Note: the PDK is modified. The flow below ran on IHP SG13G2 with a modified .lib file, in which the cells' delays, pin capacitances and power were randomly rescaled. The results are therefore not those of the original IHP SG13G2. The other PDK files (.lef, .gds, wire RC) are unchanged.

## src/rtl/barry_pkg.sv

```systemverilog
// barry_pkg: shared types and default physics constants for the player
// vertical-motion engine.
//   motion_state_t : coarse motion classification fed to game logic
//   DEF_*          : default parameter values for barry_motion and its interface
package barry_pkg;

  typedef enum logic [1:0] {
    GROUNDED = 2'd0,
    CEILING  = 2'd1,
    RISING   = 2'd2,
    FALLING  = 2'd3
  } motion_state_t;

  localparam int DEF_Y_W       = 9;
  localparam int DEF_V_W       = 5;
  localparam int DEF_Y_MIN     = 4;
  localparam int DEF_Y_MAX     = 470;
  localparam int DEF_RESET_Y   = 469;
  localparam int DEF_TICK_DIV  = 256;
  localparam int DEF_GRAVITY   = 1;
  localparam int DEF_THRUST    = 2;
  localparam int DEF_VMAX_UP   = 3;
  localparam int DEF_VMAX_DOWN = 4;

endpackage

```

## src/rtl/barry_motion_if.sv

```systemverilog
// barry_motion_if: control inputs and motion outputs of the vertical-motion engine.
//   thrust  : jetpack button (level)
//   freeze  : pause, holds divider and all motion state
//   y0      : sprite top-left y
//   vel     : signed velocity, px/tick (negative = up)
//   state   : motion_state_t classification
//   tick    : one-cycle pulse per physics update
//   landed  : one-cycle pulse on entering GROUNDED from airborne
// master = game/control side, slave = motion engine.
interface barry_motion_if
  import barry_pkg::*;
#(
  parameter int Y_W = DEF_Y_W,
  parameter int V_W = DEF_V_W
);
  logic                  thrust;
  logic                  freeze;
  logic [Y_W-1:0]        y0;
  logic signed [V_W-1:0] vel;
  motion_state_t         state;
  logic                  tick;
  logic                  landed;

  modport master (
    output thrust, freeze,
    input  y0, vel, state, tick, landed
  );

  modport slave (
    input  thrust, freeze,
    output y0, vel, state, tick, landed
  );
endinterface

```

## src/rtl/barry_motion_tick_gen.sv

```systemverilog
// tick_gen: physics-tick divider.
//   clk    : system clock
//   rst    : asynchronous active-high reset
//   en     : count enable (low holds the count)
//   update : combinational strobe, high on the enabled cycle where the count
//            equals TICK_DIV-1 (the count wraps to 0 on that edge)
module tick_gen #(
  parameter int TICK_DIV = 256
) (
  input  logic clk,
  input  logic rst,
  input  logic en,
  output logic update
);
  localparam int CW = $clog2(TICK_DIV);

  logic [CW-1:0] count;
  logic          at_end;

  assign at_end = (count == CW'(TICK_DIV - 1));
  assign update = en & at_end;

  always_ff @(posedge clk or posedge rst) begin
    if (rst) begin
      count <= '0;
    end else if (en) begin
      count <= at_end ? '0 : count + 1'b1;
    end
  end
endmodule

```

## src/rtl/barry_motion.sv

```systemverilog
// barry_motion: vertical-motion engine for the player sprite.
//   clk   : system clock
//   reset : asynchronous active-high reset
//   bus   : barry_motion_if.slave (thrust/freeze in; y0/vel/state/tick/landed out)
// On each physics tick velocity is accelerated (gravity or thrust), saturated,
// added to the position, and the position clamped to [Y_MIN, Y_MAX] with
// velocity zeroed at either bound.
module barry_motion
  import barry_pkg::*;
#(
  parameter int Y_W       = DEF_Y_W,
  parameter int V_W       = DEF_V_W,
  parameter int Y_MIN     = DEF_Y_MIN,
  parameter int Y_MAX     = DEF_Y_MAX,
  parameter int RESET_Y   = DEF_RESET_Y,
  parameter int TICK_DIV  = DEF_TICK_DIV,
  parameter int GRAVITY   = DEF_GRAVITY,
  parameter int THRUST    = DEF_THRUST,
  parameter int VMAX_UP   = DEF_VMAX_UP,
  parameter int VMAX_DOWN = DEF_VMAX_DOWN
) (
  input logic          clk,
  input logic          reset,
  barry_motion_if.slave bus
);
  localparam int VX = V_W + 1;
  localparam int YX = Y_W + 2;

  localparam logic signed [VX-1:0] THR_X  = VX'(THRUST);
  localparam logic signed [VX-1:0] GRV_X  = VX'(GRAVITY);
  localparam logic signed [VX-1:0] VUP_X  = VX'(-VMAX_UP);
  localparam logic signed [VX-1:0] VDN_X  = VX'(VMAX_DOWN);
  localparam logic signed [YX-1:0] YMIN_X = YX'(Y_MIN);
  localparam logic signed [YX-1:0] YMAX_X = YX'(Y_MAX);
  localparam logic [Y_W-1:0]       YMIN_P = Y_W'(Y_MIN);
  localparam logic [Y_W-1:0]       YMAX_P = Y_W'(Y_MAX);

  logic [Y_W-1:0]        y_q;
  logic signed [V_W-1:0] v_q;
  logic                  tick_q;
  logic                  landed_q;

  logic                  en;
  logic                  update;
  logic signed [VX-1:0]  v_ext;
  logic signed [VX-1:0]  v_try;
  logic signed [VX-1:0]  v_next;
  logic signed [YX-1:0]  y_sum;
  logic [Y_W-1:0]        y_new;
  logic signed [V_W-1:0] v_new;
  motion_state_t         state;

  assign en = ~bus.freeze;

  tick_gen #(.TICK_DIV(TICK_DIV)) u_tick_gen (
    .clk    (clk),
    .rst    (reset),
    .en     (en),
    .update (update)
  );

  // Acceleration and saturation are evaluated one bit wider than vel so the
  // pre-saturation value cannot wrap; the position sum is two bits wider than
  // y0 so both overshoot directions compare correctly against the bounds.
  always_comb begin
    v_ext  = {v_q[V_W-1], v_q};
    v_try  = '0;
    v_next = '0;
    if (bus.thrust) begin
      v_try  = v_ext - THR_X;
      v_next = (v_try < VUP_X) ? VUP_X : v_try;
    end else begin
      v_try  = v_ext + GRV_X;
      v_next = (v_try > VDN_X) ? VDN_X : v_try;
    end
    y_sum = $signed({2'b00, y_q}) + YX'(v_next);
    if (y_sum <= YMIN_X) begin
      y_new = YMIN_P;
      v_new = '0;
    end else if (y_sum >= YMAX_X) begin
      y_new = YMAX_P;
      v_new = '0;
    end else begin
      y_new = y_sum[Y_W-1:0];
      v_new = v_next[V_W-1:0];
    end
  end

  always_ff @(posedge clk or posedge reset) begin
    if (reset) begin
      y_q      <= Y_W'(RESET_Y);
      v_q      <= '0;
      tick_q   <= 1'b0;
      landed_q <= 1'b0;
    end else begin
      tick_q   <= update;
      landed_q <= update && (y_new == YMAX_P) && (y_q != YMAX_P);
      if (update) begin
        y_q <= y_new;
        v_q <= v_new;
      end
    end
  end

  always_comb begin
    if (y_q == YMAX_P)      state = GROUNDED;
    else if (y_q == YMIN_P) state = CEILING;
    else if (v_q < 0)       state = RISING;
    else                    state = FALLING;
  end

  assign bus.y0     = y_q;
  assign bus.vel    = v_q;
  assign bus.state  = state;
  assign bus.tick   = tick_q;
  assign bus.landed = landed_q;
endmodule

```

## src/flat_wrapper.sv

```systemverilog
// flat-port wrapper written by rule: the top's interface ports become plain ports
module barry_motion_flat import barry_pkg::*;
#(
  parameter int Y_W       = DEF_Y_W,
  parameter int V_W       = DEF_V_W,
  parameter int Y_MIN     = DEF_Y_MIN,
  parameter int Y_MAX     = DEF_Y_MAX,
  parameter int RESET_Y   = DEF_RESET_Y,
  parameter int TICK_DIV  = DEF_TICK_DIV,
  parameter int GRAVITY   = DEF_GRAVITY,
  parameter int THRUST    = DEF_THRUST,
  parameter int VMAX_UP   = DEF_VMAX_UP,
  parameter int VMAX_DOWN = DEF_VMAX_DOWN
)
  (clk, reset, bus_thrust, bus_freeze, bus_y0, bus_vel, bus_state, bus_tick, bus_landed);
  barry_motion_if #(.Y_W(Y_W), .V_W(V_W)) bus_i ();
  input logic clk;
  input logic reset;
  input wire logic [$bits(bus_i.thrust)-1:0] bus_thrust;
  input wire logic [$bits(bus_i.freeze)-1:0] bus_freeze;
  output wire logic [$bits(bus_i.y0)-1:0] bus_y0;
  output wire logic [$bits(bus_i.vel)-1:0] bus_vel;
  output wire logic [$bits(bus_i.state)-1:0] bus_state;
  output wire logic [$bits(bus_i.tick)-1:0] bus_tick;
  output wire logic [$bits(bus_i.landed)-1:0] bus_landed;
  assign bus_i.thrust = bus_thrust;
  assign bus_i.freeze = bus_freeze;
  assign bus_y0 = bus_i.y0;
  assign bus_vel = bus_i.vel;
  assign bus_state = bus_i.state;
  assign bus_tick = bus_i.tick;
  assign bus_landed = bus_i.landed;
  barry_motion #(.Y_W(Y_W), .V_W(V_W), .Y_MIN(Y_MIN), .Y_MAX(Y_MAX), .RESET_Y(RESET_Y), .TICK_DIV(TICK_DIV), .GRAVITY(GRAVITY), .THRUST(THRUST), .VMAX_UP(VMAX_UP), .VMAX_DOWN(VMAX_DOWN)) u_core (.clk(clk), .reset(reset), .bus(bus_i));
endmodule
```

## config.mk

```make
export PLATFORM = ihp-sg13g2
export DESIGN_NAME = barry_motion_flat
export DESIGN_NICKNAME = d
export VERILOG_FILES = /design/src/rtl/barry_pkg.sv /design/src/rtl/barry_motion_if.sv /design/src/rtl/barry_motion_tick_gen.sv /design/src/rtl/barry_motion.sv /design/src/flat_wrapper.sv
export SDC_FILE = /design/constraint.sdc
export NUM_CORES = 1
export LEC_CHECK = 0
export BUFFER_PORTS_ARGS = -buffer_cell sg13g2_buf_2
export CELL_PAD_IN_SITES_DETAIL_PLACEMENT = 0
export CELL_PAD_IN_SITES_GLOBAL_PLACEMENT = 1
export CORE_MARGIN = 35
export CORE_UTILIZATION = 42
export CTS_CLUSTER_SIZE = 5
export DETAILED_ROUTE_END_ITERATION = 8
export LIB_FILES = /design/modified/sg13g2_stdcell_typ_1p20V_25C.lib
export MAX_ROUTING_LAYER = Metal4
export PLACE_DENSITY = 0.76
export SYNTH_ARGS = -nofsm -noshare
export SYNTH_HDL_FRONTEND = slang
export SYNTH_SLANG_ARGS = --single-unit
export TNS_END_PERCENT = 1
```

## constraint.sdc

```tcl
create_clock -name clk -period 3.1 [get_ports clk]
set_input_delay 0.31 -clock clk [delete_from_list [all_inputs] [get_ports clk]]
set_output_delay 0.31 -clock clk [all_outputs]
set_load 0.01 [all_outputs]
```

## ihp-sg13g2_excerpts/config.mk

```make
# Excerpt of ihp-sg13g2/config.mk
# The design's config.mk overrides what is set with ?=.
export DONT_USE_CELLS += \
sg13g2_lgcp_1 \
sg13g2_sighold \
sg13g2_slgcp_1 \
sg13g2_dfrbp_2
export IO_PLACER_V ?= Metal2
export IO_PLACER_H ?= Metal3
export MIN_ROUTING_LAYER    ?= Metal2
export MAX_ROUTING_LAYER    ?= Metal5
```

## ihp-sg13g2_excerpts/tech.lef

```lef
# Excerpt of ihp-sg13g2/lef/sg13g2_tech.lef
LAYER Metal1
  TYPE ROUTING ;
  DIRECTION HORIZONTAL ;
  PITCH 0.42 ;
  WIDTH 0.16 ;
END Metal1
LAYER Metal2
  TYPE ROUTING ;
  DIRECTION VERTICAL ;
  PITCH 0.48 ;
  WIDTH 0.20 ;
END Metal2
LAYER Metal3
  TYPE ROUTING ;
  DIRECTION HORIZONTAL ;
  PITCH 0.42 ;
  WIDTH 0.20 ;
END Metal3
LAYER Metal4
  TYPE ROUTING ;
  DIRECTION VERTICAL ;
  PITCH 0.48 ;
  WIDTH 0.20 ;
END Metal4
LAYER Metal5
  TYPE ROUTING ;
  DIRECTION HORIZONTAL ;
  PITCH 0.42 ;
  WIDTH 0.20 ;
END Metal5
# Excerpt of ihp-sg13g2/lef/sg13g2_stdcell.lef
SITE CoreSite
  CLASS CORE ;
  SIZE 0.48 BY 3.78 ;
END CoreSite
```

## ihp-sg13g2_excerpts/setRC.tcl

```tcl
# Excerpt of ihp-sg13g2/setRC.tcl
# kohm/um and pF/um, for estimates until the routed wires are extracted.
set_layer_rc -layer Metal2 -resistance 2.53519E-03 -capacitance 1.69121E-04
set_layer_rc -layer Metal3 -resistance 1.54329E-03 -capacitance 1.82832E-04
set_layer_rc -layer Metal4 -resistance 6.31424E-04 -capacitance 1.66454E-04
set_layer_rc -layer Metal5 -resistance 6.84051E-04 -capacitance 8.57431E-05
set_wire_rc -signal -resistance 2.07259E-03 -capacitance 1.73072E-04
set_wire_rc -clock -resistance 2.48603E-03 -capacitance 1.44812E-04
```

## ihp-sg13g2_excerpts/modified/cells.lib

```liberty
/* modified .lib: these are not the original PDK's values */
/* An excerpt, not the whole library; the values are the modified ones that the flow read. It holds,
   for a selection of cell families, the type with the most total area after synthesis of the first
   run. Some cells of the worst setup path after synthesis of the first run are included. Some of
   that path's arcs have their delay table, with only the index points near the path's slews and
   loads. Where several tables fit an arc's edges, the slowest sets its delay; tables that set no
   delay on this path are left out. The other tables are samples, cut to their first index points.
   Other cells, attributes and tables are omitted. */
/* /design/modified/sg13g2_stdcell_typ_1p20V_25C.lib (modified) */
library (sg13g2_stdcell_typ_1p20V_25C) {
  delay_model : table_lookup;
  capacitive_load_unit (1,pf);
  leakage_power_unit : "1pW";
  time_unit : "1ns";
  voltage_unit : "1V";
  input_threshold_pct_fall : 50;
  input_threshold_pct_rise : 50;
  nom_voltage : 1.2;
  output_threshold_pct_fall : 50;
  output_threshold_pct_rise : 50;
  slew_lower_threshold_pct_fall : 20;
  slew_lower_threshold_pct_rise : 20;
  slew_upper_threshold_pct_fall : 80;
  slew_upper_threshold_pct_rise : 80;
  power_lut_template (POWER_7x7ds1) {
    variable_1 : input_transition_time;
    variable_2 : total_output_net_capacitance;
  }
  lu_table_template (TIMING_DELAY_7x7ds1) {
    variable_1 : input_net_transition;
    variable_2 : total_output_net_capacitance;
  }
  power_lut_template (passive_POWER_7x1ds1) {
    variable_1 : input_transition_time;
  }
  cell (sg13g2_a21oi_1) {
    area : 9.072;
    cell_leakage_power : 91.5816;
    pin (Y) {
      direction : "output";
      function : "!((A1*A2)+B1)";
      internal_power () {
        related_pin : "B1";
        rise_power (POWER_7x7ds1) {
          index_1 ("0.0186, 0.0966");
          index_2 ("0.001, 0.0234, 0.039");
          values ( \
            "0.00414499, 0.004972, 0.00489571", \
            "0.00403512, 0.00451202, 0.00460079" \
          );
        }
      }
    }
    pin (A1) {
      direction : "input";
      capacitance : 0.00247141;
    }
    pin (A2) {
      direction : "input";
      capacitance : 0.00250058;
    }
    pin (B1) {
      direction : "input";
      capacitance : 0.0023602;
    }
  }
  cell (sg13g2_a221oi_1) {
    area : 14.5152;
    pin (Y) {
      direction : "output";
      function : "!((A1*A2)+(B1*B2)+C1)";
      timing () {
        related_pin : "B2";
        timing_sense : negative_unate;
        timing_type : combinational;
        when : "(A1 * !A2 * B1 * !C1)";
        cell_rise (TIMING_DELAY_7x7ds1) {
          index_1 ("0.0966, 0.174");
          index_2 ("0.001, 0.0234");
          values ( \
            "0.181235, 0.448995", \
            "0.20946, 0.484574" \
          );
        }
      }
    }
    pin (A1) {
      direction : "input";
      capacitance : 0.00243257;
    }
    pin (A2) {
      direction : "input";
      capacitance : 0.00246203;
    }
    pin (B1) {
      direction : "input";
      capacitance : 0.00239811;
    }
    pin (B2) {
      direction : "input";
      capacitance : 0.00247688;
    }
    pin (C1) {
      direction : "input";
      capacitance : 0.00234184;
    }
  }
  cell (sg13g2_and2_1) {
    area : 9.072;
    cell_leakage_power : 159.628;
    pin (X) {
      direction : "output";
      function : "(A*B)";
    }
    pin (A) {
      direction : "input";
      capacitance : 0.00279682;
    }
    pin (B) {
      direction : "input";
      capacitance : 0.00278973;
    }
  }
  cell (sg13g2_and3_2) {
    area : 12.7008;
    pin (X) {
      direction : "output";
      function : "(A*B*C)";
      timing () {
        related_pin : "A";
        timing_sense : positive_unate;
        timing_type : combinational;
        cell_fall (TIMING_DELAY_7x7ds1) {
          index_1 ("0.174, 0.3294");
          index_2 ("0.001, 0.0468, 0.078");
          values ( \
            "0.216611, 0.324287, 0.380141", \
            "0.278065, 0.393415, 0.44935" \
          );
        }
      }
    }
    pin (A) {
      direction : "input";
      capacitance : 0.00280991;
    }
    pin (B) {
      direction : "input";
      capacitance : 0.00277636;
    }
    pin (C) {
      direction : "input";
      capacitance : 0.00278062;
    }
  }
  cell (sg13g2_buf_2) {
    area : 9.072;
    pin (X) {
      direction : "output";
      function : "A";
      timing () {
        related_pin : "A";
        timing_sense : positive_unate;
        timing_type : combinational;
        cell_rise (TIMING_DELAY_7x7ds1) {
          index_1 ("0.0186, 0.0966, 0.174, 0.3294");
          index_2 ("0.001, 0.0468, 0.078");
          values ( \
            "0.0941947, 0.212019, 0.285545", \
            "0.157094, 0.276735, 0.350179", \
            "0.197791, 0.319921, 0.393478", \
            "0.256691, 0.385925, 0.458284" \
          );
        }
      }
    }
    pin (A) {
      direction : "input";
      capacitance : 0.00225256;
    }
  }
  cell (sg13g2_buf_8) {
    area : 23.5872;
    cell_leakage_power : 664.982;
    pin (X) {
      direction : "output";
      function : "A";
    }
    pin (A) {
      direction : "input";
      capacitance : 0.00736657;
    }
  }
  cell (sg13g2_dfrbpq_1) {
    area : 48.9888;
    cell_leakage_power : 377.782;
    pin (Q) {
      direction : "output";
      function : "IQ";
      timing () {
        related_pin : "CLK";
        timing_sense : non_unate;
        timing_type : rising_edge;
        cell_rise (TIMING_DELAY_7x7ds1) {
          index_1 ("0.0186, 0.0966, 0.174");
          index_2 ("0.001, 0.0234");
          values ( \
            "0.178196, 0.252574", \
            "0.221027, 0.29606", \
            "0.250289, 0.325185" \
          );
        }
      }
    }
    pin (CLK) {
      direction : "input";
      capacitance : 0.00216035;
      internal_power () {
        rise_power (passive_POWER_7x1ds1) {
          index_1 ("0.0186, 0.0966, 0.174");
          values ( \
            "0.0113782, 0.0109803, 0.0110075" \
          );
        }
      }
    }
    pin (D) {
      direction : "input";
      capacitance : 0.0011073;
    }
    pin (RESET_B) {
      direction : "input";
      capacitance : 0.00396759;
    }
    ff (IQ,IQN) {
      clear : "RESET_B'";
      clocked_on : "CLK";
      next_state : "D";
    }
  }
  cell (sg13g2_inv_1) {
    area : 5.4432;
    cell_leakage_power : 69.9336;
    pin (Y) {
      direction : "output";
      function : "!(A)";
      timing () {
        related_pin : "A";
        timing_sense : negative_unate;
        timing_type : combinational;
        cell_fall (TIMING_DELAY_7x7ds1) {
          index_1 ("0.0186, 0.0966, 0.174");
          index_2 ("0.001, 0.0234");
          values ( \
            "0.0260478, 0.0945141", \
            "0.0519863, 0.154384", \
            "0.0660329, 0.198982" \
          );
        }
      }
    }
    pin (A) {
      direction : "input";
      capacitance : 0.00329757;
    }
  }
  cell (sg13g2_mux2_1) {
    area : 18.144;
    cell_leakage_power : 162.584;
    pin (X) {
      direction : "output";
      function : "(!S*A0)+(S*A1)";
      timing () {
        related_pin : "A0";
        timing_sense : positive_unate;
        timing_type : combinational;
        cell_rise (TIMING_DELAY_7x7ds1) {
          index_1 ("0.0186, 0.0966, 0.174");
          index_2 ("0.001, 0.0234, 0.039");
          values ( \
            "0.0902045, 0.170837, 0.221519", \
            "0.130753, 0.211765, 0.262558", \
            "0.158346, 0.240378, 0.291334" \
          );
        }
      }
    }
    pin (A0) {
      direction : "input";
      capacitance : 0.00308641;
    }
    pin (A1) {
      direction : "input";
      capacitance : 0.00320192;
    }
    pin (S) {
      direction : "input";
      capacitance : 0.00560584;
    }
  }
  cell (sg13g2_nand2_1) {
    area : 7.2576;
    cell_leakage_power : 95.8698;
    pin (Y) {
      direction : "output";
      function : "!(A*B)";
    }
    pin (A) {
      direction : "input";
      capacitance : 0.00305909;
    }
    pin (B) {
      direction : "input";
      capacitance : 0.00315681;
    }
  }
  cell (sg13g2_nand2b_2) {
    area : 14.5152;
    pin (Y) {
      direction : "output";
      function : "!(!A_N*B)";
      timing () {
        related_pin : "A_N";
        timing_sense : positive_unate;
        timing_type : combinational;
        cell_rise (TIMING_DELAY_7x7ds1) {
          index_1 ("0.0966, 0.174");
          index_2 ("0.001, 0.0468");
          values ( \
            "0.128777, 0.211526", \
            "0.16073, 0.244838" \
          );
        }
      }
    }
    pin (A_N) {
      direction : "input";
      capacitance : 0.00233166;
    }
    pin (B) {
      direction : "input";
      capacitance : 0.0059526;
    }
  }
  cell (sg13g2_nor2_1) {
    area : 7.2576;
    cell_leakage_power : 90.3866;
    pin (Y) {
      direction : "output";
      function : "!(A+B)";
    }
    pin (A) {
      direction : "input";
      capacitance : 0.00249336;
    }
    pin (B) {
      direction : "input";
      capacitance : 0.00239363;
    }
  }
  cell (sg13g2_nor4_1) {
    area : 10.8864;
    pin (Y) {
      direction : "output";
      function : "!(A+B+C+D)";
      timing () {
        related_pin : "B";
        timing_sense : negative_unate;
        timing_type : combinational;
        cell_rise (TIMING_DELAY_7x7ds1) {
          index_1 ("0.0186, 0.0966");
          index_2 ("0.001, 0.0234, 0.039");
          values ( \
            "0.115412, 0.392929, 0.5835", \
            "0.141476, 0.420271, 0.611466" \
          );
        }
      }
    }
    pin (A) {
      direction : "input";
      capacitance : 0.00244913;
    }
    pin (B) {
      direction : "input";
      capacitance : 0.00246246;
    }
    pin (C) {
      direction : "input";
      capacitance : 0.00243731;
    }
    pin (D) {
      direction : "input";
      capacitance : 0.00232272;
    }
  }
  cell (sg13g2_o21ai_1) {
    area : 9.072;
    cell_leakage_power : 132.972;
    pin (Y) {
      direction : "output";
      function : "!((A1+A2)*B1)";
      timing () {
        related_pin : "A2";
        timing_sense : negative_unate;
        timing_type : combinational;
        cell_fall (TIMING_DELAY_7x7ds1) {
          index_1 ("0.0186, 0.0966");
          index_2 ("0.001, 0.0234");
          values ( \
            "0.0680278, 0.231254", \
            "0.108238, 0.291922" \
          );
        }
      }
      internal_power () {
        related_pin : "B1";
        rise_power (POWER_7x7ds1) {
          index_1 ("0.0186, 0.0966, 0.174");
          index_2 ("0.001, 0.0234, 0.039");
          values ( \
            "0.00267552, 0.00348686, 0.00347482", \
            "0.00243322, 0.00311398, 0.00317555", \
            "0.00266747, 0.00288545, 0.00310087" \
          );
        }
      }
    }
    pin (A1) {
      direction : "input";
      capacitance : 0.00374242;
    }
    pin (A2) {
      direction : "input";
      capacitance : 0.00370807;
    }
    pin (B1) {
      direction : "input";
      capacitance : 0.00356269;
    }
  }
  cell (sg13g2_or2_1) {
    area : 9.072;
    cell_leakage_power : 153.959;
    pin (X) {
      direction : "output";
      function : "(A+B)";
      timing () {
        related_pin : "A";
        timing_sense : positive_unate;
        timing_type : combinational;
        cell_rise (TIMING_DELAY_7x7ds1) {
          index_1 ("0.0186, 0.0966");
          index_2 ("0.001, 0.0234, 0.039");
          values ( \
            "0.102024, 0.221437, 0.300051", \
            "0.16929, 0.289651, 0.36836" \
          );
        }
      }
    }
    pin (A) {
      direction : "input";
      capacitance : 0.002765;
    }
    pin (B) {
      direction : "input";
      capacitance : 0.00257277;
    }
  }
  cell (sg13g2_xnor2_1) {
    area : 14.5152;
    cell_leakage_power : 212.296;
    pin (Y) {
      direction : "output";
      function : "!(A^B)";
      timing () {
        related_pin : "A";
        timing_sense : non_unate;
        timing_type : combinational;
        cell_rise (TIMING_DELAY_7x7ds1) {
          index_1 ("0.0186, 0.0966, 0.174");
          index_2 ("0.001, 0.0234, 0.039");
          values ( \
            "0.0728908, 0.249796, 0.370305", \
            "0.109797, 0.292901, 0.413898", \
            "0.132723, 0.330132, 0.452174" \
          );
        }
      }
    }
    pin (A) {
      direction : "input";
      capacitance : 0.00607153;
    }
    pin (B) {
      direction : "input";
      capacitance : 0.00549537;
    }
  }
}
```

The following results are with the modified .lib, not the original.
Yosys cells after proc, flatten, opt, wreduce, memory -nomap -nowiden
Index checks and enable logic that the tools add are counted.
- register bits: 24
- word-level logic and storage cells: 34
- add/subtract/negate cells: 4
- order comparisons: 5
- eq/ne operators: 5
- muxes and demuxes: 11
- bitwise operators: 2
- reduce and logical (&&, ||, !) cells: 2
- operators by type and width (kind ; number):
    $eq A9 B9 Y1 const B ; 2
    $mux W6 ; 3
    $mux W9 ; 2
    $add A10 B6 Y11 ; 1
    $ge A11 B10 Y1 const B ; 1
    $le A11 B4 Y1 const B ; 1
    $mux W5 ; 2
    $eq A9 B3 Y1 const B ; 1
    $ne A9 B9 Y1 const B ; 1
    $add A8 B1 Y8 const B ; 1
    $eq A8 B8 Y1 const B ; 1
    $mux W8 ; 1
    $add A5 B2 Y6 const B ; 1
    $gt A6 B4 Y1 const B ; 1
    $lt A6 B3 Y1 const B ; 1
    $sub A5 B3 Y6 const B ; 1
    $lt A5 B1 Y1 const B ; 1
    $mux W2 ; 2
    $logic_and A1 B1 Y1 ; 2
    $and A1 B1 Y1 ; 1
    $mux W1 ; 1
    $not A1 Y1 ; 1

Logic depth before layout (Yosys ltp)
Gate-level depths: netlist of the first run.
- depth after elaboration: 11
- mapped depth: 15
- depth with buffers taken out: 11

Hierarchy
A second synthesis of the first run with hierarchy kept.
- cells, all modules: 273
- area, all modules: 3639.4 µm²
- by module, submodules not included (module ; times used ; cells an instance ; area each (µm²)):
    barry_motion ; 1 ; 245 ; 3024.3
    tick_gen ; 1 ; 28 ; 615.1

Worst setup path before layout of the first run
OpenSTA, ideal clock, no wires.
- path type: register -> register
- start: reg u_core.v_q[4] (netlist: u_core.bus.vel[4])
- end: reg u_core.y_q[3] (netlist: u_core.bus.y0[3])
- library setup time: 0.139 ns
- arrival time: 2.962 ns
- setup slack: 0.000 ns
- cell stages (with the launch flop): 16
- path buffers: 4
- clock period less this slack: 3.100 ns
- cell sequence: dfrbpq_1 -> buf_8 -> inv_1 -> a221oi_1 -> buf_2 -> nand3_1 -> and3_2 -> and2_2 -> nor4_1 -> a221oi_1 -> a221oi_1 -> buf_2 -> nand2b_2 -> buf_8 -> o21ai_1 -> a21o_1
- cells in the longest elaborated chain, start to end: 8
- RTL lines (what ; line ; RTL):
    from (decl) ; barry_motion.sv:39 ; logic signed [V_W-1:0] v_q;
    from (signal assigned) ; barry_motion.sv:100 ; v_q <= v_new;
    $add A5 B2 Y6 or $sub A5 B3 Y6 (tied branches) ; barry_motion.sv:73, barry_motion.sv:70 ;
    $gt A6 B4 Y1 or $lt A6 B3 Y1 (tied branches) ; barry_motion.sv:74, barry_motion.sv:71 ;
    $mux W6, on equally long branches ; barry_motion.sv:74, barry_motion.sv:71 ;
    $mux W6 * ; barry_motion.sv:69 ; if (bus.thrust) begin
    $add A10 B6 Y11 * ; barry_motion.sv:76 ; y_sum = $signed({2'b00, y_q}) + YX'(v_next);
    $ge A11 B10 Y1 ; barry_motion.sv:80 ; end else if (y_sum >= YMAX_X) begin
    $mux W9 ; barry_motion.sv:80 ;
    $mux W9 * ; barry_motion.sv:77 ; if (y_sum <= YMIN_X) begin
    to (signal assigned) ; barry_motion.sv:91 ; y_q <= Y_W'(RESET_Y);
    to (signal assigned) ; barry_motion.sv:99 ; y_q <= y_new;
    to (decl) ; barry_motion.sv:38 ; logic [Y_W-1:0] y_q;
Every way passes the cells marked *; elsewhere a longest branch is shown, timed or not.
A chain may end at the register's enable or synchronous reset.

Worst setup path in the final report of the first run
- start: reg u_core.v_q[2] (netlist: u_core.bus.vel[2])
- end: reg u_core.y_q[2] (netlist: u_core.bus.y0[2])
The elaborated chain is that of the path after synthesis.

Use of the excerpt's cells after synthesis of the first run
- instances and area (cell ; number ; area of all instances (µm²)):
    dfrbpq_1 ; 24 ; 1175.7
    o21ai_1 ; 26 ; 235.9
    a21oi_1 ; 21 ; 190.5
    nand2_1 ; 23 ; 166.9
    nor2_1 ; 22 ; 159.7
    a221oi_1 ; 9 ; 130.6
    xnor2_1 ; 7 ; 101.6
    buf_8 ; 4 ; 94.3
    and2_1 ; 10 ; 90.7
    inv_1 ; 16 ; 87.1
    nor4_1 ; 7 ; 76.2
    mux2_1 ; 3 ; 54.4
    or2_1 ; 6 ; 54.4
    and3_2 ; 2 ; 25.4
    buf_2 ; 2 ; 18.1
    nand2b_2 ; 1 ; 14.5
    types not in the excerpt (19) ; 83 ; 921.4
    all cells ; 266 ; 3597.6

Worst setup path after synthesis of the first run, arc by arc
OpenSTA, ideal clock, no wires.
- path type: register -> register
- clock arrival at the launching flip-flop: 0.0000 ns
- arcs (cell ; timing arc ; edges ; slew at the input (ns) ; output load (pF) ; arc delay (ns) ; output arrival (ns)):
    dfrbpq_1 ; CLK->Q ; rise->rise ; 0.0000 ; 0.0175 ; 0.2226 ; 0.2226
    buf_8 ; A->X ; rise->rise ; 0.0917 ; 0.0276 ; 0.1712 ; 0.3938
    inv_1 ; A->Y ; rise->fall ; 0.0512 ; 0.0179 ; 0.0994 ; 0.4932
    a221oi_1 ; A1->Y ; fall->rise ; 0.0854 ; 0.0023 ; 0.1898 ; 0.6830
    buf_2 ; A->X ; rise->rise ; 0.1339 ; 0.0220 ; 0.2321 ; 0.9151
    nand3_1 ; C->Y ; rise->fall ; 0.0996 ; 0.0143 ; 0.2008 ; 1.1159
    and3_2 ; A->X ; fall->fall ; 0.1817 ; 0.0101 ; 0.2411 ; 1.3570
    and2_2 ; B->X ; fall->fall ; 0.0580 ; 0.0130 ; 0.1740 ; 1.5310
    nor4_1 ; B->Y ; fall->rise ; 0.0636 ; 0.0098 ; 0.2402 ; 1.7712
    a221oi_1 ; A2->Y ; rise->fall ; 0.2364 ; 0.0024 ; 0.1785 ; 1.9496
    a221oi_1 ; B2->Y ; fall->rise ; 0.1191 ; 0.0023 ; 0.2050 ; 2.1546
    buf_2 ; A->X ; rise->rise ; 0.1396 ; 0.0265 ; 0.2471 ; 2.4017
    nand2b_2 ; A_N->Y ; rise->rise ; 0.1139 ; 0.0075 ; 0.1477 ; 2.5494
    buf_8 ; A->X ; rise->rise ; 0.0473 ; 0.0347 ; 0.1395 ; 2.6889
    o21ai_1 ; A2->Y ; rise->fall ; 0.0535 ; 0.0023 ; 0.0958 ; 2.7847
    a21o_1 ; A2->X ; fall->fall ; 0.1002 ; 0.0011 ; 0.1771 ; 2.9618
- arrival time: 2.9618 ns
- required time: 2.9614 ns
- setup slack: -0.0004 ns

The following results are with the modified .lib, not the original.
==> results.json, run 1 <==
{
  "syn_area_per_cell_um2": 13.5,
  "n_tap_cell": 0,
  "fin_util_pct": 54.1,
  "tightest_slew_ns": 0.411,
  "ys_ff_latch": 24,
  "rsz0062_at_grt": "true",
  "design_area_um2": 4330,
  "grt_pass1_vias": 2220,
  "skew_ns": 0.00281,
  "critical_path_class": "flop to flop",
  "synth_xor_area_share_pct": 4.44,
  "routed_wl_um": 8330,
  "cts_sinks": 24,
  "synth_top_cell_area_share_pct": 32.7,
  "gp_congestion": 0.593,
  "dieArea_um2": 26400,
  "synth.area.top_cells": "dfrbpq_1 (33%), o21ai_1 (6.6%), a21oi_1 (5.3%)",
  "drv_slew": 0,
  "antenna_left": 0,
  "drv_fanout": 0,
  "cp.arrival_ns": 3.37,
  "synth-simple-area-share_pct": 28.4,
  "timing.fmax_mhz": 317,
  "nFillCells": 501,
  "cts_tree": "done",
  "cts-root-buf": "buf_4",
  "cts.clk_slew.worst_paths_ns": 0.07,
  "cts-hold-fix-buffers": 0,
  "cts_buffer_depth": 2,
  "area_growth_pct": 20.4,
  "timing.critical_path.to_type": "flop",
  "ys.flop_type": "dfrbpq_1",
  "final_common_cell": "buf_1",
  "synth-compound-area-share_pct": 23.9,
  "ir_worst_vdd_v": 0.00156,
  "layout.nets": 370,
  "mostFrequentLayoutCells": "buf_1 (79), buf_2 (31), o21ai_1 (26), nand2_1 (23), nor2_1 (22)",
  "start_util_pct": 44.9,
  "num_io_pins": 22,
  "setup_viol": 11,
  "port-buffer-count": 21,
  "yosys-mux-area-fraction_pct": 1.51,
  "slew_headroom_pct": 83.6,
  "yosys.area.top_type": "dfrbpq_1",
  "cp_max_fo": 8,
  "syn_area_um2": 3600,
  "yosysSeqAreaShare_pct": 32.7,
  "p_leak_nw": 324,
  "die_w_um": 163,
  "htreeDepth": 2,
  "wl_per_cell_um": 22.9,
  "clock_latency_ns": 0.34,
  "layout_setup_ws_ns": -0.0538,
  "drc_errors": 0,
  "worstPathRequired_ns": 3.32,
  "syn_inst": 266,
  "yosysUniqueCellTypes": 35,
  "finalHoldViolCount": 0,
  "row_count": 23,
  "grt_usage_pct": 5.89,
  "die_h_um": 163,
  "finalCritPeriodShare_pct": 102,
  "cap_violations": 0,
  "core_area_um2": 8010,
  "hpwl_um": 6840,
  "hp-class": "primary input to flop",
  "yosysWarnings": 1,
  "synth_comb_area_leader": "simple AND/OR/NAND/NOR gates",
  "startpoint_type": "flop",
  "drt-pass1-iter-count": 4,
  "overflow": 0,
  "vias": 2212,
  "synth_nets": 270,
  "status": "finished, violations left",
  "antenna_found_initial": 0,
  "grt_max_degree": 9,
  "placed_area_um2": 4150,
  "period_needed_ns": 3.15,
  "grt_first_pass_wirelength_um": 13200,
  "cts_buffers": 5,
  "first_iter_violations": 78,
  "layout-drive-gt1-share_pct": 13.7,
  "n_antenna_cell": 0,
  "vias_per_cell": 6.08,
  "violations": "negative setup slack",
  "p_per_area_nw_per_um2": 173
}
## worst paths after layout
path	slack (ns)	start	endpoint	cells past startpoint
max in group asynchronous	1.91	reset	u_core.bus.y0[1]	4
worst min-delay path	0.19	bus_freeze	u_core.u_tick_gen.count[0]	2
worst max register to register	-0.05	u_core.bus.vel[2]	u_core.bus.y0[2]	15
worst min register to register	0.35	u_core.u_tick_gen.count[7]	u_core.u_tick_gen.count[7]	1
min in group asynchronous	0.39	reset	u_core.bus.y0[8]	2
worst max-delay path	-0.05	u_core.bus.vel[2]	u_core.bus.y0[2]	15
## worst max-delay path: stages, from the launching register on
cell and delay [ns]:
dfrbpq_2 0.25, buf_8 0.15, or2_1 0.22, a21o_1 0.20, o21ai_1 0.26, o21ai_1 0.25, a22oi_1 0.24, buf_1 0.19
buf_1 0.15, nand3b_1 0.11, a221oi_1 0.25, a21oi_2 0.21, nand2b_2 0.16, buf_1 0.18, nor3_1 0.05, a21o_1 0.15
## registers in the layout, summed over array words and instances, names as in the netlist
signal,cells
u_core.bus.y0,9
u_core.u_tick_gen.count,8
u_core.bus.vel,5
u_core.bus.landed,1
u_core.bus.tick,1
## layout make-up
class | count | area (um2) | area share [%]
inverter | 17 | 94.3 | 2.18
sequential | 24 | 1180 | 27.3
multi-input combinational | 207 | 2100 | 48.6
clock buffer | 5 | 72.6 | 1.68
timing repair buffer | 111 | 878 | 20.3
## power by group
group	total (mW)	internal, mW	switching, mW
Sequential	0.499	0.481	0.0186
Clock	0.161	0.107	0.0540
Combinational	0.0906	0.0575	0.0331
Total	0.751	0.645	0.106
## routing by layer
metal   track usage (%)  wire length (um)  vias to the layer above
Metal2             10.1              4210                      998
Metal4                0               305                        0
Metal3             7.19              3820                       60
Metal1                -                 -                     1154
Metal5                -                 0                        -
## stage by stage
stage	setup slack (ns)	hold WS, ns	instances	TNS [ns]	power, mW
5_1_grt	-0.286	0.164	364	-3.09	0.781
2_1_floorplan	0.00386	0.307	266	0	0.569
3_3_place_gp	-0.270	0.324	348	-2.60	0.593
6_report	-0.0538	0.192	364	-0.325	0.751
4_1_cts	0.00318	0.180	357	0	0.756
3_5_place_dp	-0.298	0.329	348	-3.01	0.596
## synth_stat cells, types with 5 or more instances
master and n:
o21ai_1 26, dfrbpq_1 24, nand2_1 23, nor2_1 22, a21oi_1 21, inv_1 16, a21o_1 14, and2_1 10
a221oi_1 9, a22oi_1 9, nand3_1 9, buf_1 8, nor3_1 8, nor4_1 7, xnor2_1 7, or2_1 6
nand3b_1 5, nand4_1 5
## repair_timing
| action | in CTS | in global routing |
|---|---|---|
| setup buffers | 4 | 7 |
| resized for setup | 3 | 5 |
| pin swaps | 11 | 12 |
| setup endpoints to repair | 13 | 14 |
## cell families (layout without fill, tap and decap cells)
| group | Yosys count | after routing |
|---|---|---|
| simple gates | 112 | 112 |
| mux | 3 | 3 |
| xor+xnor | 11 | 11 |
| flops | 24 | 24 |
| compound gates | 81 | 81 |
| buf+inv | 35 | 133 |
Note: power is estimated with default switching activity, not from simulation.
==> run 2, diff against run 1 <==
- ABC_AREA: not set -> 1
- CORE_UTILIZATION: 42 -> 40
- PLACE_DENSITY: 0.76 -> 0.75
The following results are with the modified .lib, not the original.
==> run 2 against run 1 <==
  * Sequential power decreased by 0.8%
  * Register-to-register slack improved by 0.62 ns
  * Final cell count decreased by 14%
  * Design area is 17% lower
  * Synthesized cell count grew 6.0%
  * Utilization decreased by 8.5 points
  * Critical endpoint is now u_core.bus.y0[5]
  * Largest cell class unchanged
  * The flow now finishes without violations
  * Clock power about the same
==> results.json, run 2 <==
{
  "status": "finished, final reports clean",
  "rsz0062_at_grt": "false",
  "cap_violations": 0,
  "synth_top_cell_area_share_pct": 35.7,
  "yosysMostFrequentCell": "nor2_1",
  "fin_setup_tns_ns": 0,
  "cts_tree": "done",
  "cts_buffers": 5,
  "port-buffer-count": 21,
  "yosys-mux-area-fraction_pct": 0,
  "synth_xor_area_share_pct": 3.08,
  "slew_headroom_pct": 88.3,
  "worstPathRequired_ns": 3.30,
  "p_int_mw": 0.643,
  "htreeDepth": 2,
  "dieArea_um2": 25900,
  "grt_usage_pct": 4.65,
  "period_needed_ns": 2.53,
  "metal4_length_um": 144,
  "drv_slew": 0,
  "cts-root-buf": "buf_4",
  "r2r_end": "u_core.bus.y0[5]",
  "cp.arrival_ns": 2.73,
  "grt_pass1_vias": 1676,
  "largest_register_ffs": 9,
  "die_w_um": 161,
  "syn_area_um2": 3300,
  "layout.nets": 319,
  "grt_first_pass_wirelength_um": 10200,
  "tightest_slew_ns": 0.293,
  "final_common_cell": "nor2_1",
  "cts-hold-fix-buffers": 0,
  "placed_area_um2": 3520,
  "switching_share_pct": 15.1,
  "design_area_um2": 3600,
  "cts.clk_slew.worst_paths_ns": 0.07,
  "timing.critical_path.to_type": "flop",
  "nFillCells": 508,
  "finalHoldViolCount": 0,
  "num_io_pins": 22,
  "drv_fanout": 0,
  "ys.flop_type": "dfrbpq_1",
  "cts_resized": 0,
  "syn_area_per_cell_um2": 11.7,
  "pwr-share-comb_pct": 12.9,
  "layout_setup_ws_ns": 0.567,
  "row_count": 23,
  "skew_ns": 0.00841,
  "overflow": 0,
  "first_iter_violations": 69,
  "timing.rr.start": "u_core.bus.vel[1]",
  "rrSetupSlack_ns": 0.57,
  "cp_max_fo": 8,
  "p_per_area_nw_per_um2": 211,
  "p_leak_nw": 381,
  "synth_nets": 286,
  "preCtsSetupSlack_ns": 0.553,
  "yosys.area.top_type": "dfrbpq_1",
  "synth_common_cells": "nor2_1 (92), nand2_1 (44), inv_1 (31)",
  "start_util_pct": 41.8,
  "ys_ff_latch": 24,
  "cts_setup_buffers": 0,
  "vias_per_cell": 5.32,
  "stdcell_count": 313,
  "cp-endpoint": "u_core.bus.y0[5]",
  "cts_buffer_depth": 2,
  "timing.fmax_mhz": 395,
  "wl_per_cell_um": 20.4,
  "mostFrequentLayoutCells": "nor2_1 (92), nand2_1 (44), inv_1 (31), dfrbpq_1 (24), buf_2 (21)",
  "hold_slack_ns": 0.187,
  "ir_worst_vdd_v": 0.00299,
  "dp.cells": 308,
  "area_growth_pct": 9.08,
  "yosysSeqAreaShare_pct": 35.7,
  "n_tap_cell": 0,
  "regArea_um2": 1180,
  "n_antenna_cell": 0,
  "drc_errors": 0,
  "cts_sinks": 24,
  "setup_viol": 0,
  "critical_path_class": "flop to flop",
  "die_h_um": 161,
  "yosysWarnings": 1,
  "routed_wl_um": 6400,
  "metal2Wirelength_um": 3260,
  "synth_comb_area_leader": "simple AND/OR/NAND/NOR gates",
  "vias": 1664,
  "clock_latency_ns": 0.34,
  "startpoint": "u_core.bus.vel[1]",
  "layout-drive-gt1-share_pct": 19.5,
  "synth-compound-area-share_pct": 2.20,
  "startpoint_type": "flop",
  "syn_inst": 282,
  "antenna_found_initial": 0,
  "gp_congestion": 0.593,
  "finalCritPeriodShare_pct": 81.7,
  "yosysUniqueCellTypes": 21,
  "seq_power_share_pct": 65.4,
  "drt-pass1-iter-count": 4,
  "multi_input_comb_area_um2": 1880,
  "hpwl_um": 5400,
  "p_sw_mw": 0.114,
  "core_area_um2": 7890,
  "dr.max_layer_used": "Metal4",
  "synth.area.top_cells": "dfrbpq_1 (36%), nor2_1 (20%), nand2_1 (9.7%)",
  "hp-class": "primary input to flop",
  "synth-simple-area-share_pct": 51.8,
  "p_clk_share_pct": 21.7,
  "reg2reg_depth": 18,
  "grt_max_degree": 9,
  "antenna_left": 0,
  "dr_wl_metal3_um": 2990
}
## run 2: cell types whose count changed after synthesis, moves of 9 or more
cell      change
a221oi_1      -9
a21oi_1      -13
o21ai_1      -26
nand2_1      +21
nor2b_1      +13
a22oi_1       -9
nor2_1       +70
and2_1       -10
nor2_2       +10
a21o_1       -14
inv_1        +15
## run 2: worst min path at each step
stage | start | end | slack [ns] | cells after the start
floorplan | u_core.u_tick_gen.count[4] | u_core.u_tick_gen.count[4] | 0.30 | 2
global placement | u_core.u_tick_gen.count[4] | u_core.u_tick_gen.count[4] | 0.31 | 2
detailed placement | u_core.u_tick_gen.count[4] | u_core.u_tick_gen.count[4] | 0.32 | 2
CTS | bus_freeze | u_core.u_tick_gen.count[0] | 0.18 | 2
global route | bus_freeze | u_core.u_tick_gen.count[0] | 0.17 | 2
finish | bus_freeze | u_core.u_tick_gen.count[0] | 0.19 | 2
## run 2: power by group through the flow
stage                     logic [mW]  clock network, mW  registers, mW
after floorplan               0.0793                  0          0.502
after global placement        0.0972                  0          0.504
after detailed placement      0.0961                  0          0.506
after CTS                     0.0981              0.168          0.496
after global routing           0.109              0.179          0.498
final                         0.0976              0.164          0.495
## run 2: final cells by class
type | instances | share of cell area [%]
multi-input combinational | 218 | 52.4
sequential | 24 | 32.7
timing repair buffer | 27 | 6.51
inverter | 39 | 6.41
clock buffer | 5 | 2.02
## run 2: routing by layer
metal,global-route usage [%],up-vias
Metal1,-,943
Metal2,7.81,695
Metal3,5.84,26
Metal4,0,0
Metal5,-,-
## run 2: worst max-delay path: stages, from the launching register on
cell,delay (ns)
dfrbpq_1,0.33
nand2_2,0.12
nor3_2,0.10
nor2b_2,0.06
nor2_2,0.18
buf_1,0.27
xnor2_1,0.23
inv_2,0.10
nor2_2,0.08
inv_2,0.05
nor4_2,0.17
nor3_1,0.07
nor2_1,0.07
nor2_1,0.04
nand2_1,0.08
nand2_2,0.09
nor2_2,0.18
nand2_1,0.13
nand2_1,0.05
## run 2: cells by family after synthesis
logic type,after synthesis
flops,24
simple gates,203
xor+xnor,7
buf+inv,40
compound gates,8
## run 2: metrics by stage
stage / util (%) / total power [mW]
2_1_floorplan: - / 0.581
3_3_place_gp: 44.7 / 0.601
3_5_place_dp: 44.7 / 0.602
4_1_cts: 45.6 / 0.761
5_1_grt: 45.6 / 0.786
6_report: 45.6 / 0.757
==> run 3, diff against run 2 <==
- ABC_AREA: 1 -> 0
- CORE_UTILIZATION: 40 -> 47
- PLACE_DENSITY: 0.75 -> 0.8
- clock period: 3.1 -> 2.4 ns (I/O delays scaled with it)
The following results are with the modified .lib, not the original.
==> run 3 against run 2 <==
  * The flow now finishes with violations (negative setup slack)
  * Hold slack worse by 0.048 ns
  * Design area up 30%
  * Sequential cell count stayed put
  * Worst setup slack worse by 1.2 ns
  * Critical path depth fell by 4
  * Combinational power rose by 33%
  * Sequential share of layout area decreased by 7.4 points
  * Maximum frequency down 17%
  * Critical endpoint is now u_core.bus.y0[6]
  * Largest power group unchanged
==> results.json, run 3 (synthesis gave the netlist of run 1 again) <==
{
  "status": "finished, violations left",
  "violations": "negative setup slack",
  "rsz0062_at_grt": "true",
  "drv_fanout": 0,
  "routed_wl_um": 8260,
  "dieArea_um2": 24800,
  "timing.fmax_mhz": 328,
  "num_io_pins": 22,
  "cp_max_fo": 8,
  "timing.critical_path.to_type": "flop",
  "dp.cells": 378,
  "critical_path_class": "flop to flop",
  "drt-pass1-iter-count": 4,
  "preCtsSetupSlack_ns": -0.830,
  "p_leak_nw": 234,
  "gp_congestion": 0.605,
  "grt_first_pass_wirelength_um": 13100,
  "cts_buffers": 5,
  "drc_errors": 0,
  "cts-root-buf": "buf_4",
  "largest_register_ffs": 9,
  "clock_latency_ns": 0.34,
  "design_area_um2": 4690,
  "n_antenna_cell": 0,
  "row_count": 22,
  "stdcell_count": 403,
  "antenna_left": 0,
  "overflow": 0,
  "worstPathRequired_ns": 2.61,
  "hp-class": "primary input to flop",
  "tightest_slew_ns": 0.333,
  "die_h_um": 157,
  "p_int_mw": 0.868,
  "slew_headroom_pct": 86.7,
  "fin_util_pct": 64.5,
  "finalHoldViolCount": 0,
  "hpwl_um": 6760,
  "n_tap_cell": 0,
  "grt_usage_pct": 6.22,
  "antenna_found_initial": 0,
  "period_needed_ns": 3.04,
  "die_w_um": 157,
  "layout_setup_ws_ns": -0.644,
  "vias": 2324,
  "switching_share_pct": 14.7,
  "layout.nets": 406,
  "cp.arrival_ns": 3.25,
  "mostFrequentLayoutCells": "buf_1 (113), buf_2 (36), o21ai_1 (26), nand2_1 (23), nor2_1 (22)",
  "final_common_cell": "buf_1",
  "cts_sinks": 24,
  "setup_viol": 15,
  "first_iter_violations": 134,
  "cts_tree": "done",
  "p_per_area_nw_per_um2": 217,
  "skew_ns": 0.0133,
  "core_area_um2": 7260,
  "startpoint_type": "flop",
  "grt_pass1_vias": 2324,
  "vias_per_cell": 5.77,
  "wl_per_cell_um": 20.5,
  "p_clk_share_pct": 23.8,
  "placed_area_um2": 4390,
  "cts-hold-fix-buffers": 0,
  "seq_power_share_pct": 63.4,
  "cts.clk_slew.worst_paths_ns": 0.07,
  "drv_slew": 0,
  "finalCritPeriodShare_pct": 127,
  "grt_max_degree": 9,
  "ir_worst_vdd_v": 0.00250,
  "port-buffer-count": 21,
  "nFillCells": 391,
  "pwr-share-comb_pct": 12.8,
  "fin_setup_tns_ns": -8.65,
  "htreeDepth": 2,
  "start_util_pct": 49.5,
  "p_sw_mw": 0.150,
  "cts_buffer_depth": 2,
  "layout-drive-gt1-share_pct": 16.6,
  "area_growth_pct": 30.3,
  "cap_violations": 0
}
==> run 3: cell types whose count changed in the layout (fill, tap and decap cells not counted), sizes merged, moves of 19 or more <==
cell / before / now
nand2: 49 / 23
buf: 32 / 155
nor2b: 23 / 4
inv: 39 / 17
o21ai: 0 / 26
nor2: 102 / 22
==> run 3: final cells by class <==
type | count | area, um2 | share of cell area [%]
clock buffer | 8 | 94.3 | 2.01
inverter | 17 | 96.2 | 2.05
multi-input combinational | 207 | 2160 | 46.2
sequential | 24 | 1180 | 25.3
timing repair buffer | 147 | 1150 | 24.5
==> run 3: power by group through the flow <==
| stage | Combinational, mW | Clock [mW] | Sequential [mW] |
|---|---|---|---|
| after floorplan | 0.0869 | 0 | 0.651 |
| after global placement | 0.121 | 0 | 0.655 |
| after global routing | 0.143 | 0.263 | 0.648 |
| final | 0.130 | 0.242 | 0.645 |
| after CTS | 0.127 | 0.247 | 0.645 |
| after detailed placement | 0.124 | 0 | 0.656 |
==> run 3: per-layer routing <==
layer	routed length [um]	vias up	global-route usage, %
Metal3	3740	38	7.70
Metal5	0	-	-
Metal2	4210	1056	10.6
Metal4	300	0	0
Metal1	-	1230	-
==> run 3: critical path, stage by stage, from the launching register on <==
cell,delay (ns)
dfrbpq_2,0.25
xor2_1,0.15
a221oi_1,0.33
buf_2,0.30
buf_1,0.17
a21oi_2,0.08
o21ai_1,0.21
nand2_1,0.14
or4_1,0.40
nand4_1,0.08
a221oi_1,0.14
buf_2,0.26
o21ai_1,0.22
o21ai_1,0.14
inv_1,0.05
==> run 3: metrics by stage <==
stage                     hold WS (ns)  total power [mW]
after floorplan                  0.307             0.738
after global placement           0.327             0.776
after detailed placement         0.332             0.780
after CTS                        0.124              1.02
after global routing             0.134              1.05
final                            0.139              1.02
==> run 3: final timing paths <==
check                                      startpoint                    endpoint  slack [ns]  cells after the start
max reg2reg                         u_core.bus.vel[2]            u_core.bus.y0[6]       -0.64                     14
min reg2reg                u_core.u_tick_gen.count[7]  u_core.u_tick_gen.count[7]        0.35                      1
max in group asynchronous                       reset           u_core.bus.vel[2]        1.67                      3
min                                        bus_freeze  u_core.u_tick_gen.count[0]        0.14                      2
min in group asynchronous                       reset           u_core.bus.vel[4]        0.34                      2
max                                 u_core.bus.vel[2]            u_core.bus.y0[6]       -0.64                     14
==> run 3: what timing repair did <==
item | CTS | global route
gates resized for setup | 5 | 12
pin swaps | 24 | 19
setup endpoints to repair | 15 | 17
setup buffers | 12 | 5
